### config.mk
export PLATFORM = asap7
export DESIGN_NAME = serial_adder
export DESIGN_NICKNAME = d
export VERILOG_FILES = /design/src/rtl/serial_adder_pkg.sv /design/src/rtl/full_adder.sv /design/src/rtl/serial_adder.sv
export SDC_FILE = /design/constraint.sdc
export NUM_CORES = 1
export LEC_CHECK = 0
export BUFFER_PORTS_ARGS = -buffer_cell BUFx2_ASAP7_75t_R
export CORE_MARGIN = 0.5
export CORE_UTILIZATION = 40
export CORNER = BC
export CTS_CLUSTER_DIAMETER = 30
export DETAILED_ROUTE_END_ITERATION = 10
export PLACE_DENSITY = 0.63
export SLEW_MARGIN = 15
export SYNTH_ARGS = -nofsm -noshare
export SYNTH_HDL_FRONTEND = slang
export SYNTH_SLANG_ARGS = --single-unit
### constraint.sdc
# times in ps, capacitances in fF
create_clock -name clk -period 360 [get_ports clk]
set_input_delay 54 -clock clk [delete_from_list [all_inputs] [get_ports clk]]
set_output_delay 54 -clock clk [all_outputs]
set_load 2 [all_outputs]
### src/rtl/serial_adder_pkg.sv
// ---------------------------------------------------------------------------
// serial_adder_pkg
//   Shared definitions for the bit-serial add/subtract unit:
//   - state_t   : FSM state encoding (IDLE, RUN, DONE)
//   - cnt_w_f() : bit-counter width derived from the operand width
// ---------------------------------------------------------------------------
package serial_adder_pkg;

  typedef enum logic [1:0] {
    ST_IDLE = 2'd0,
    ST_RUN  = 2'd1,
    ST_DONE = 2'd2
  } state_t;

  // A counter needs at least one bit even when WIDTH=1.
  function automatic int cnt_w_f(input int width);
    return ($clog2(width) > 0) ? $clog2(width) : 1;
  endfunction

endpackage

### src/rtl/full_adder.sv
// ---------------------------------------------------------------------------
// full_adder
//   Single-bit full adder used as the shared datapath slice.
//   Ports:
//     a, b, cin : operand bits and carry-in
//     sum       : a ^ b ^ cin
//     cout      : majority(a, b, cin)
// ---------------------------------------------------------------------------
module full_adder (
  input  logic a,
  input  logic b,
  input  logic cin,
  output logic sum,
  output logic cout
);

  assign sum  = a ^ b ^ cin;
  assign cout = (a & b) | (a & cin) | (b & cin);

endmodule

### src/rtl/serial_adder.sv
// ---------------------------------------------------------------------------
// serial_adder
//   Bit-serial add/subtract unit. One full adder processes one operand bit
//   per cycle, LSB first. An operation takes WIDTH RUN cycles followed by a
//   single DONE cycle in which done pulses and the result is valid.
//   Ports:
//     clk       rising-edge clock
//     rst       asynchronous active-high reset
//     start     request, accepted in IDLE or DONE
//     a, b      operands (WIDTH bits), captured on accepted start
//     cin       carry-in (add) / borrow-in (sub), captured on accepted start
//     sub       0: a+b+cin, 1: a-b-cin, captured on accepted start
//     busy      high during the WIDTH RUN cycles
//     done      one-cycle pulse, result valid
//     sum       result, held until the next completion
//     cout      add: carry-out; sub: 1 = no borrow, 0 = borrow
//     overflow  signed two's-complement overflow of the result
// ---------------------------------------------------------------------------
module serial_adder
  import serial_adder_pkg::*;
#(
  parameter int WIDTH = 8,
  parameter int CNT_W = cnt_w_f(WIDTH)
) (
  input  logic             clk,
  input  logic             rst,
  input  logic             start,
  input  logic [WIDTH-1:0] a,
  input  logic [WIDTH-1:0] b,
  input  logic             cin,
  input  logic             sub,
  output logic             busy,
  output logic             done,
  output logic [WIDTH-1:0] sum,
  output logic             cout,
  output logic             overflow
);

  localparam logic [CNT_W-1:0] LAST_CNT = CNT_W'(WIDTH - 1);

  state_t             r_state;
  state_t             w_state_nxt;
  logic               w_load;
  logic               w_last;

  logic [WIDTH-1:0]   r_a_sr;
  logic [WIDTH-1:0]   r_b_sr;
  logic [WIDTH-1:0]   r_res_sr;
  logic [CNT_W-1:0]   r_cnt;
  logic               r_carry;

  logic [WIDTH-1:0]   r_sum;
  logic               r_cout;
  logic               r_ovf;

  logic               w_fa_s;
  logic               w_fa_c;
  logic [WIDTH:0]     w_res_cat;
  logic [WIDTH-1:0]   w_res_nxt;

  full_adder u_fa (
    .a    (r_a_sr[0]),
    .b    (r_b_sr[0]),
    .cin  (r_carry),
    .sum  (w_fa_s),
    .cout (w_fa_c)
  );

  // New sum bit enters at the MSB; written this way so WIDTH=1 needs no
  // special-cased slice.
  assign w_res_cat = {w_fa_s, r_res_sr};
  assign w_res_nxt = w_res_cat[WIDTH:1];

  always_ff @(posedge clk or posedge rst) begin
    if (rst) begin
      r_state <= ST_IDLE;
    end else begin
      r_state <= w_state_nxt;
    end
  end

  always_comb begin
    w_state_nxt = r_state;
    w_load      = 1'b0;
    w_last      = 1'b0;
    case (r_state)
      ST_IDLE: begin
        if (start) begin
          w_load      = 1'b1;
          w_state_nxt = ST_RUN;
        end
      end
      ST_RUN: begin
        if (r_cnt == LAST_CNT) begin
          w_last      = 1'b1;
          w_state_nxt = ST_DONE;
        end
      end
      ST_DONE: begin
        // A start here chains straight into the next operation.
        if (start) begin
          w_load      = 1'b1;
          w_state_nxt = ST_RUN;
        end else begin
          w_state_nxt = ST_IDLE;
        end
      end
      default: w_state_nxt = ST_IDLE;
    endcase
  end

  // Subtraction is a + ~b + ~cin: inverting the borrow-in makes the adder
  // carry-in 1 for a plain a-b, and the final carry reads as "no borrow".
  always_ff @(posedge clk or posedge rst) begin
    if (rst) begin
      r_a_sr   <= '0;
      r_b_sr   <= '0;
      r_res_sr <= '0;
      r_cnt    <= '0;
      r_carry  <= 1'b0;
      r_sum    <= '0;
      r_cout   <= 1'b0;
      r_ovf    <= 1'b0;
    end else if (w_load) begin
      r_a_sr   <= a;
      r_b_sr   <= sub ? ~b : b;
      r_res_sr <= '0;
      r_cnt    <= '0;
      r_carry  <= sub ? ~cin : cin;
    end else if (r_state == ST_RUN) begin
      r_a_sr   <= r_a_sr >> 1;
      r_b_sr   <= r_b_sr >> 1;
      r_res_sr <= w_res_nxt;
      r_carry  <= w_fa_c;
      r_cnt    <= r_cnt + CNT_W'(1);
      if (w_last) begin
        // Result registers are written on the edge entering DONE so they
        // are already valid while done is high. r_carry is still the
        // carry into the MSB here, so XOR with the carry out of it gives
        // signed overflow.
        r_sum  <= w_res_nxt;
        r_cout <= w_fa_c;
        r_ovf  <= w_fa_c ^ r_carry;
      end
    end
  end

  assign busy     = (r_state == ST_RUN);
  assign done     = (r_state == ST_DONE);
  assign sum      = r_sum;
  assign cout     = r_cout;
  assign overflow = r_ovf;

endmodule

==> impl_metrics.toml, run 1 <==
[min_path]
whs_path_depth = 2
hp-class = "in2reg"

[route]
viasPerCell = 5.99
vias = 1916
finalWirelength_um = 478
route.detailed.wl_per_inst_um = 1.49
m3_wirelength_um = 243
wl_m2_um = 191
wl_m4_um = 31
ant_nets = 0
drt-initial-drc-count = 28
drc_errors = 0
dr.pass1.iters = 4

[floorplan]
core_sq_um = 75.1
die_w_um = 9.78
fp-row-count = 32
start_util = 0.410
die_h_um = 9.78
dieArea_sq_um = 95.6
ios = 33

[flow_run]
drv_cap = 0

[sta]
maxSlewHeadroom = 0.248
report.final.setup_viol = 0
fmax_ghz = 3.78
min_period_ps = 265
hold_viol_final = 0
worstMarginPinSlew_ps = 241
rsz0062_at_grt = "false"
min_period_over_period = 0.736
finalClockSkew_ps = 3.02
setup_tns_ps = 0
maxSlewViolCount = 0

[finish]
areaGrowthSynthToFinish_pct = 17.7
final_cells = 320
drive_gt1_frac = 0.297
finalNetCount = 278
mostFrequentLayoutCells = "DFFASRHQNx1, TIEHIx1, BUFx2, INVx1"
diodes = 0
utilization = 0.483

[placement]
dpl.cell_count = 313
portBuffers = 32
dp_hpwl_um = 335
gp_congestion = 0.518

[power_and_ir_drop]
clockPowerShare = 0.120
p_sw_uw = 330
vdd_drop_max_uv = 5320
swShare = 0.387
combPwrFrac = 0.485
leakagePower_nw = 15.5
powerDensity_mw_per_mm2 = 23500
pwr-share-seq = 0.396
p_int_uw = 522

[global_route]
globalRoute.totalOverflow = 0
grt_usage = 0.0650
grt_max_degree = 40
grt_pass1_wl_um = 807
grt_pass1_vias = 1810

[synth]
synth.yosys.seq_area_share = 0.480
synth.avg_cell_area_sq_um = 0.160
synthCells = 192
synth_top_cell_area_share = 0.480
netlist_area_sq_um = 30.8
yosys_warnings = 1
synth.area.top_cells = "DFFASRHQNx1, AO31x2, XOR2x2"
ys_ff_latch = 39
synth_top_area_cell = "DFFASRHQNx1"
synthDistinctLibCells = 32

[cts]
htreeDepth = 2
cts_setup_buffers = 0
cts_buffers = 5
cts-resized-gates = 0
cts_tree = "built"
insertion_delay_ps = 38
holdBufCountCts = 0
cts_sinks = 39
clk_path_buf_depth = 2
clk_pin_slew_ps = 26
cts-root-buf = "BUFx2"

[worst_setup_path]
crit_slowest_cell = "DFFASRHQNx1"
crit_path_end_kind = "output pin"
cp.depth = 4
worst-path-buf-inv = 3
crit_family = "flip-flops"
crit_path_cell_trace = "BUFx3 -> NAND2x2 -> INVx6 -> BUFx2"
path_max_fanout = 13
critPathKind = "reg2out"
r2r_cells = 4
cp-start-kind = "register"
worstPathRequired_ps = 306
arrival_ps = 211
slowest_delay_ps = 73

[outcome]
status = "finished clean"
## kinds of logic (layout without fill, tap and decap cells)
kind of cell	count (synthesis)	count (layout)	synth area share
other cells	1	39	0.00142
flops	39	39	0.480
simple gates	43	43	0.134
buf+inv	49	75	0.0970
xor+xnor	10	10	0.0521
compound gates	49	49	0.229
fa+ha+maj	1	1	0.00663
## sequential cells by signal (all words and copies together) (netlist names)
name	cells
r_b_sr	8
overflow	1
r_carry	1
sum	8
cout	1
r_cnt	3
r_res_sr	7
r_state	2
r_a_sr	8
## through the flow
stage | hold WS (ps) | power (mW) | worst slack [ps] | area [sq um]
2_1_floorplan | 37.4 | 0.716 | 198 | 32.5
3_3_place_gp | 39.3 | 0.754 | 143 | 35.5
3_5_place_dp | 39.6 | 0.758 | 142 | 35.5
4_1_cts | 26.4 | 0.857 | 95.9 | 36.2
5_1_grt | 24.6 | 0.884 | 87.1 | 36.2
6_report | 26.8 | 0.853 | 95.1 | 36.2
## power by group through the flow
stage / registers (mW) / clock network [mW] / logic, mW
2_1_floorplan: 0.328 / 0 / 0.388
3_3_place_gp: 0.343 / 0 / 0.411
3_5_place_dp: 0.344 / 0 / 0.414
4_1_cts: 0.338 / 0.104 / 0.415
5_1_grt: 0.343 / 0.108 / 0.433
6_report: 0.338 / 0.102 / 0.413
## metal layers
layer / global-route usage / vias up / share of wire
M7: 0 / - / 0
M6: 0 / 0 / 0
M5: 0.0183 / 0 / 0.023
M4: 0.0239 / 18 / 0.065
M3: 0.130 / 90 / 0.51
M2: 0.146 / 1070 / 0.40
M1: - / 738 / -
## synthesized netlist by cell type
master and number:
AOI21x1 10, BUFx2 8, AND4x1 10, OAI21x1 2, AO31x2 9, XOR2x2 9
OR3x1 9, AO221x1 7, AO21x1 9, OA31x2 1, TIEHIx1 1, XNOR2x2 1
INVx4 1, NAND2x1 1, NOR3x1 1, INVx2 1, FAx1 1, DFFASRHQNx1 39
AO32x1 2, INVx1 31, OA21x2 1, OR5x1 1, AND2x4 1, BUFx3 4
NAND2x2 1, INVx6 1, NOR2x1 1, AND2x2 9, OAI22x1 7, BUFx6f 3
AOI211x1 1, AND3x1 9
## cell type report
cell class              instances  area [sq um]
clock buffers                   7         0.773
fillers                       390          38.9
inverters                      34          1.62
multi-input cells             103          13.0
flip-flops and latches         39          14.8
well taps                      64          1.87
tie cells                      39          1.71
repair buffers                 34          2.51
## path summary, 6_finish.rpt
path	startpoint	slack [ps]	endpoint
setup / recovery	r_state[1]	95	busy
hold / removal	a[7]	27	r_a_sr[7]
setup reg to reg	r_state[0]	143	r_a_sr[1]
hold reg to reg	sum[5]	40	sum[5]
max in group asynchronous	rst	250	r_b_sr[1]
min in group asynchronous	rst	75	r_a_sr[1]
No activity file was read; power rests on OpenSTA's default activity.
==> run 2: changes to the inputs <==
--- a/config.mk
+++ b/config.mk
@@ -5,13 +5,14 @@
 export SDC_FILE = /design/constraint.sdc
 export NUM_CORES = 1
 export LEC_CHECK = 0
+export ABC_AREA = 1
 export BUFFER_PORTS_ARGS = -buffer_cell BUFx2_ASAP7_75t_R
 export CORE_MARGIN = 0.5
 export CORE_UTILIZATION = 40
 export CORNER = BC
 export CTS_CLUSTER_DIAMETER = 30
 export DETAILED_ROUTE_END_ITERATION = 10
-export PLACE_DENSITY = 0.63
+export PLACE_DENSITY = 0.65
 export SLEW_MARGIN = 15
 export SYNTH_ARGS = -nofsm -noshare
 export SYNTH_HDL_FRONTEND = slang
==> constraint.sdc (replaced) <==
# times in ps, capacitances in fF
create_clock -name clk -period 230 [get_ports clk]
set_input_delay 34.5 -clock clk [delete_from_list [all_inputs] [get_ports clk]]
set_output_delay 34.5 -clock clk [all_outputs]
set_load 2 [all_outputs]
==> run 2 against run 1 <==
Effect of this change:
- die area increased by 7.1%
- hold slack lost 23 ps
- critical path depth shrank 1
- largest power group unchanged
==> impl_metrics.toml, run 2 <==
[finish]
drive_gt1_frac = 0.227
diodes = 0
finalNetCount = 312
design_area_sq_um = 38.6
areaGrowthSynthToFinish_pct = 16.0
mostFrequentLayoutCells = "DFFASRHQNx1, TIEHIx1, INVx1, BUFx2, NAND2x1"

[cts]
cts-root-buf = "BUFx2"
htreeDepth = 2
cts_sinks = 39
cts-resized-gates = 0
clk_pin_slew_ps = 27
insertion_delay_ps = 40
cts_tree = "built"
cts_setup_buffers = 0
holdBufCountCts = 0
cts_buffers = 5
clk_path_buf_depth = 2

[worst_setup_path]
worstPathRequired_ps = 196
crit_slowest_cell = "DFFASRHQNx1"
slowest_delay_ps = 64
crit_family = "flip-flops"
arrival_ps = 180
crit_path_end_kind = "output pin"
critPathKind = "reg2out"
cp-startpoint = "r_state[0]"
reg2reg_from = "r_state[0]"
cp-start-kind = "register"
r2r_setup_slack_ps = 41
crit_path_cell_trace = "NOR2x2 -> BUFx6f -> BUFx2"
worst-path-buf-inv = 2
path_max_fanout = 28

[sta]
min_period_over_period = 0.931
worstMarginPinSlew_ps = 95.0
finalClockSkew_ps = 3.56
maxSlewViolCount = 0
rsz0062_at_grt = "false"
min_period_ps = 214
fmax_ghz = 4.67
maxSlewHeadroom = 0.703
hold_viol_final = 0
setup_tns_ps = 0
setup_slack_ps = 15.9
report.final.setup_viol = 0
holdWs_ps = 4.16

[floorplan]
die_h_um = 10.1
dieArea_sq_um = 102
die_w_um = 10.1
start_util = 0.411
ios = 33
fp-row-count = 33
core_sq_um = 80.8

[min_path]
hp-start = "a[1]"
hp-class = "in2reg"

[power_and_ir_drop]
power.total_mw = 1.38
leakagePower_nw = 17.4
powerDensity_mw_per_mm2 = 35800
vdd_drop_max_uv = 7620

[outcome]
status = "finished clean"

[synth]
synth.area.top_cells = "DFFASRHQNx1, NAND2x1, OAI21x1"
netlist_area_sq_um = 33.3
netlist_top_cells_count = "DFFASRHQNx1, INVx1, NAND2x1"
yosys_warnings = 1
synthCells = 221
synthDistinctLibCells = 26
synth_ff_type = "DFFASRHQNx1"
synth.yosys.seq_area_share = 0.445
synth_top_area_cell = "DFFASRHQNx1"
synth_top_cell_area_share = 0.445
ys_ff_latch = 39
yosysMostFrequentCell = "DFFASRHQNx1"
synth.avg_cell_area_sq_um = 0.150
async_flop_share = 1.00

[flow_run]
drv_cap = 0

[route]
drc_errors = 0
dr.pass1.iters = 3
vias = 1966
ant_nets = 0
drt-initial-drc-count = 4
viasPerCell = 5.51
finalWirelength_um = 481
route.detailed.wl_per_inst_um = 1.35

[global_route]
grt_usage = 0.0641
grt_max_degree = 40
globalRoute.totalOverflow = 0
grt_pass1_wl_um = 830
grt_pass1_vias = 1918

[placement]
placed_area_sq_um = 37.7
portBuffers = 32
gp_congestion = 0.509
dp_hpwl_um = 331
dpl_worst_slack_ps = 46.5
## run 2: changes by cell type after synthesis, sizes merged, moves of 9 or more
cell and change:
NAND2 +32, NOR2 +19, AND2 -9, OR3 -9, OAI21 +16, AO31 -9, AND4 -10, NAND3 +10
## run 2: logic make-up (layout without fill, tap and decap cells)
| kind of cell | after synthesis | count (layout) | synth area share |
|---|---|---|---|
| compound gates | 48 | 48 | 0.165 |
| buf+inv | 53 | 85 | 0.111 |
| xor+xnor | 10 | 10 | 0.0482 |
| simple gates | 69 | 69 | 0.224 |
| flops | 39 | 39 | 0.445 |
| other cells | 1 | 39 | 0.00132 |
| fa+ha+maj | 1 | 1 | 0.00614 |
## run 2: area by class of cell
type	instances	area (sq um)
Clock inverter	1	0.0729
Timing Repair Buffer	36	2.74
Fill cell	425	42.2
Tie cell	39	1.71
Inverter	41	1.85
Tap cell	66	1.92
Clock buffer	7	0.773
Multi-Input combinational cell	128	14.7
Sequential cell	39	14.8
## run 2: worst register-to-register path, delay by kind of cell, from the launching register on
kind | cells | stage delay [ps]
flops | 1 | 65
simple gates | 4 | 112
## run 2: layer usage
| metal | GRT usage | vias up | wire length [um] | part of all wire |
|---|---|---|---|---|
| M1 | - | 774 | - | - |
| M2 | 0.148 | 1089 | 199 | 0.41 |
| M3 | 0.126 | 84 | 237 | 0.49 |
| M4 | 0.0195 | 19 | 31 | 0.064 |
| M5 | 0.0207 | 0 | 12 | 0.025 |
| M6 | 0 | 0 | 0 | 0 |
| M7 | 0 | - | 0 | 0 |
## run 2: worst paths after layout
path / endpoint / depth (start not counted)
setup / recovery: busy / 3
hold / removal: r_a_sr[1] / 3
setup reg to reg: r_a_sr[0] / 4
hold reg to reg: sum[0] / 3
max in group asynchronous: r_b_sr[0] / 3
min in group asynchronous: r_a_sr[5] / 3
## run 2: per-stage QoR
stage,std cells,util
after floorplan,259,-
after global placement,349,0.467
after detailed placement,349,0.467
after CTS,357,0.477
after global routing,357,0.477
final,357,0.477
## run 2: report_power, final
group,internal [mW],switching [mW],leakage (nW)
logic,0.264,0.473,12.4
clock network,0.0808,0.0876,0.647
registers,0.408,0.0689,4.35
==> run 3: changes to the inputs <==
--- a/config.mk
+++ b/config.mk
@@ -7,6 +7,7 @@
 export LEC_CHECK = 0
 export ABC_AREA = 1
 export BUFFER_PORTS_ARGS = -buffer_cell BUFx2_ASAP7_75t_R
+export CORE_ASPECT_RATIO = 0.6
 export CORE_MARGIN = 0.5
 export CORE_UTILIZATION = 40
 export CORNER = BC
==> run 3 against run 2 <==
Effect of this change:
- first-iteration DRC count rose to 3.0 times the previous value
- register-to-register slack better by 3 ps
- utilization shrank 1.1 points
- count of clock-buffer cells in the layout did not move
- global-route usage increased by 0.38 points
- clock skew shrank 1.1 ps
- final cell count is 3.9% lower
- combinational power up 0.9%
- critical path type unchanged
==> impl_metrics.toml, run 3 (synthesis gave the netlist of run 2 again) <==
[worst_setup_path]
r2r_cells = 4
critPathKind = "reg2out"
crit_slowest_cell = "DFFASRHQNx1"
crit_path_cell_trace = "NOR2x2 -> BUFx6f -> BUFx2"
rr_endpoint = "r_a_sr[0]"
arrival_ps = 185
reg2reg_from = "r_state[0]"
r2r_setup_slack_ps = 44
cp-start-kind = "register"
crit_end = "busy"
worst-path-buf-inv = 2
worstPathRequired_ps = 196
crit_family = "flip-flops"
slowest_delay_ps = 62
cp.depth = 3
crit_path_end_kind = "output pin"
cp-startpoint = "r_state[0]"
path_max_fanout = 28

[floorplan]
fp-row-count = 26
ios = 33
dieArea_sq_um = 103
die_h_um = 8.06
start_util = 0.404
die_w_um = 12.8
core_sq_um = 82.3

[sta]
min_period_over_period = 0.953
maxSlewHeadroom = 0.704
setup_tns_ps = 0
maxSlewViolCount = 0
holdWs_ps = 2.90
hold_viol_final = 0
fmax_ghz = 4.56
worstMarginPinSlew_ps = 94.6
report.final.setup_viol = 0
rsz0062_at_grt = "false"
finalClockSkew_ps = 2.45
min_period_ps = 219

[min_path]
hp-class = "in2reg"
hp-start = "a[5]"

[global_route]
grt_pass1_vias = 1935
grt_usage = 0.0679
grt_max_degree = 29
globalRoute.totalOverflow = 0
grt_pass1_wl_um = 873

[cts]
cts_setup_buffers = 0
cts_sinks = 39
clk_pin_slew_ps = 18
cts-resized-gates = 0
insertion_delay_ps = 42
holdBufCountCts = 0
cts_tree = "built"
clk_path_buf_depth = 2
htreeDepth = 2
cts-root-buf = "BUFx4"
cts_buffers = 5

[power_and_ir_drop]
leakagePower_nw = 17.7
powerDensity_mw_per_mm2 = 36600
vdd_drop_max_uv = 6770

[route]
finalWirelength_um = 508
vias = 1942
viasPerCell = 5.66
dr.pass1.iters = 2
drt-initial-drc-count = 12
route.detailed.wl_per_inst_um = 1.48
drc_errors = 0
ant_nets = 0

[finish]
mostFrequentLayoutCells = "DFFASRHQNx1, TIEHIx1, INVx1, NAND2x1, BUFx2"
drive_gt1_frac = 0.227
finalNetCount = 313
final_cells = 343
areaGrowthSynthToFinish_pct = 15.5
diodes = 0
utilization = 0.467

[placement]
dpl.cell_count = 336
dp_hpwl_um = 361
gp_congestion = 0.495
portBuffers = 32

[flow_run]
drv_cap = 0

[outcome]
status = "finished clean"
==> run 3: cell types whose count changed in the layout (fill, tap and decap cells not counted) <==
cell,before,now
BUFx2,37,32
BUFx4,0,5
BUFx6f,1,2
INVx3,2,1
==> run 3: final cells by class <==
class	count	area [sq um]
clock buffer	7	0.919
tie	39	1.71
inverter	41	1.85
tap	52	1.52
sequential	39	14.8
fill	440	43.9
timing repair buffer	37	2.89
multi-input combinational	128	14.7
==> run 3: worst min path at each step <==
stage,end,slack (ps),cells after the start
after floorplan,r_a_sr[1],35,2
after global placement,sum[7],45,3
after detailed placement,sum[2],45,3
after CTS,r_a_sr[5],2,3
after global routing,r_a_sr[6],2,3
final,r_a_sr[5],3,3
==> run 3: per-layer routing <==
metal / routed length [um] / vias up / GRT usage / share of wire
M7: 0 / - / 0 / 0
M6: 0 / 0 / 0 / 0
M5: 10 / 0 / 0.0178 / 0.020
M4: 42 / 22 / 0.0292 / 0.083
M3: 216 / 87 / 0.110 / 0.43
M2: 238 / 1058 / 0.179 / 0.47
M1: - / 775 / - / -
==> run 3: through the flow <==
stage	total power [mW]	worst slack [ps]	area (sq um)
floorplan	1.22	75.9	34.9
global placement	1.23	50.2	37.5
detailed placement	1.24	48.2	37.5
CTS	1.42	12.0	38.4
global route	1.47	4.94	38.4
finish	1.41	10.7	38.4
==> run 3: where the power goes <==
| part | switching [mW] | internal (mW) | total, mW |
|---|---|---|---|
| logic | 0.475 | 0.269 | 0.744 |
| registers | 0.0691 | 0.409 | 0.478 |
| clock network | 0.0835 | 0.101 | 0.184 |
==> run 3: tightest hold or removal path, delay by kind of cell <==
kind / cells / cell delay [ps]
buffers and inverters: 1 / 11
AO/OA/AOI/OAI: 1 / 7
AND/OR/NAND/NOR: 1 / 5
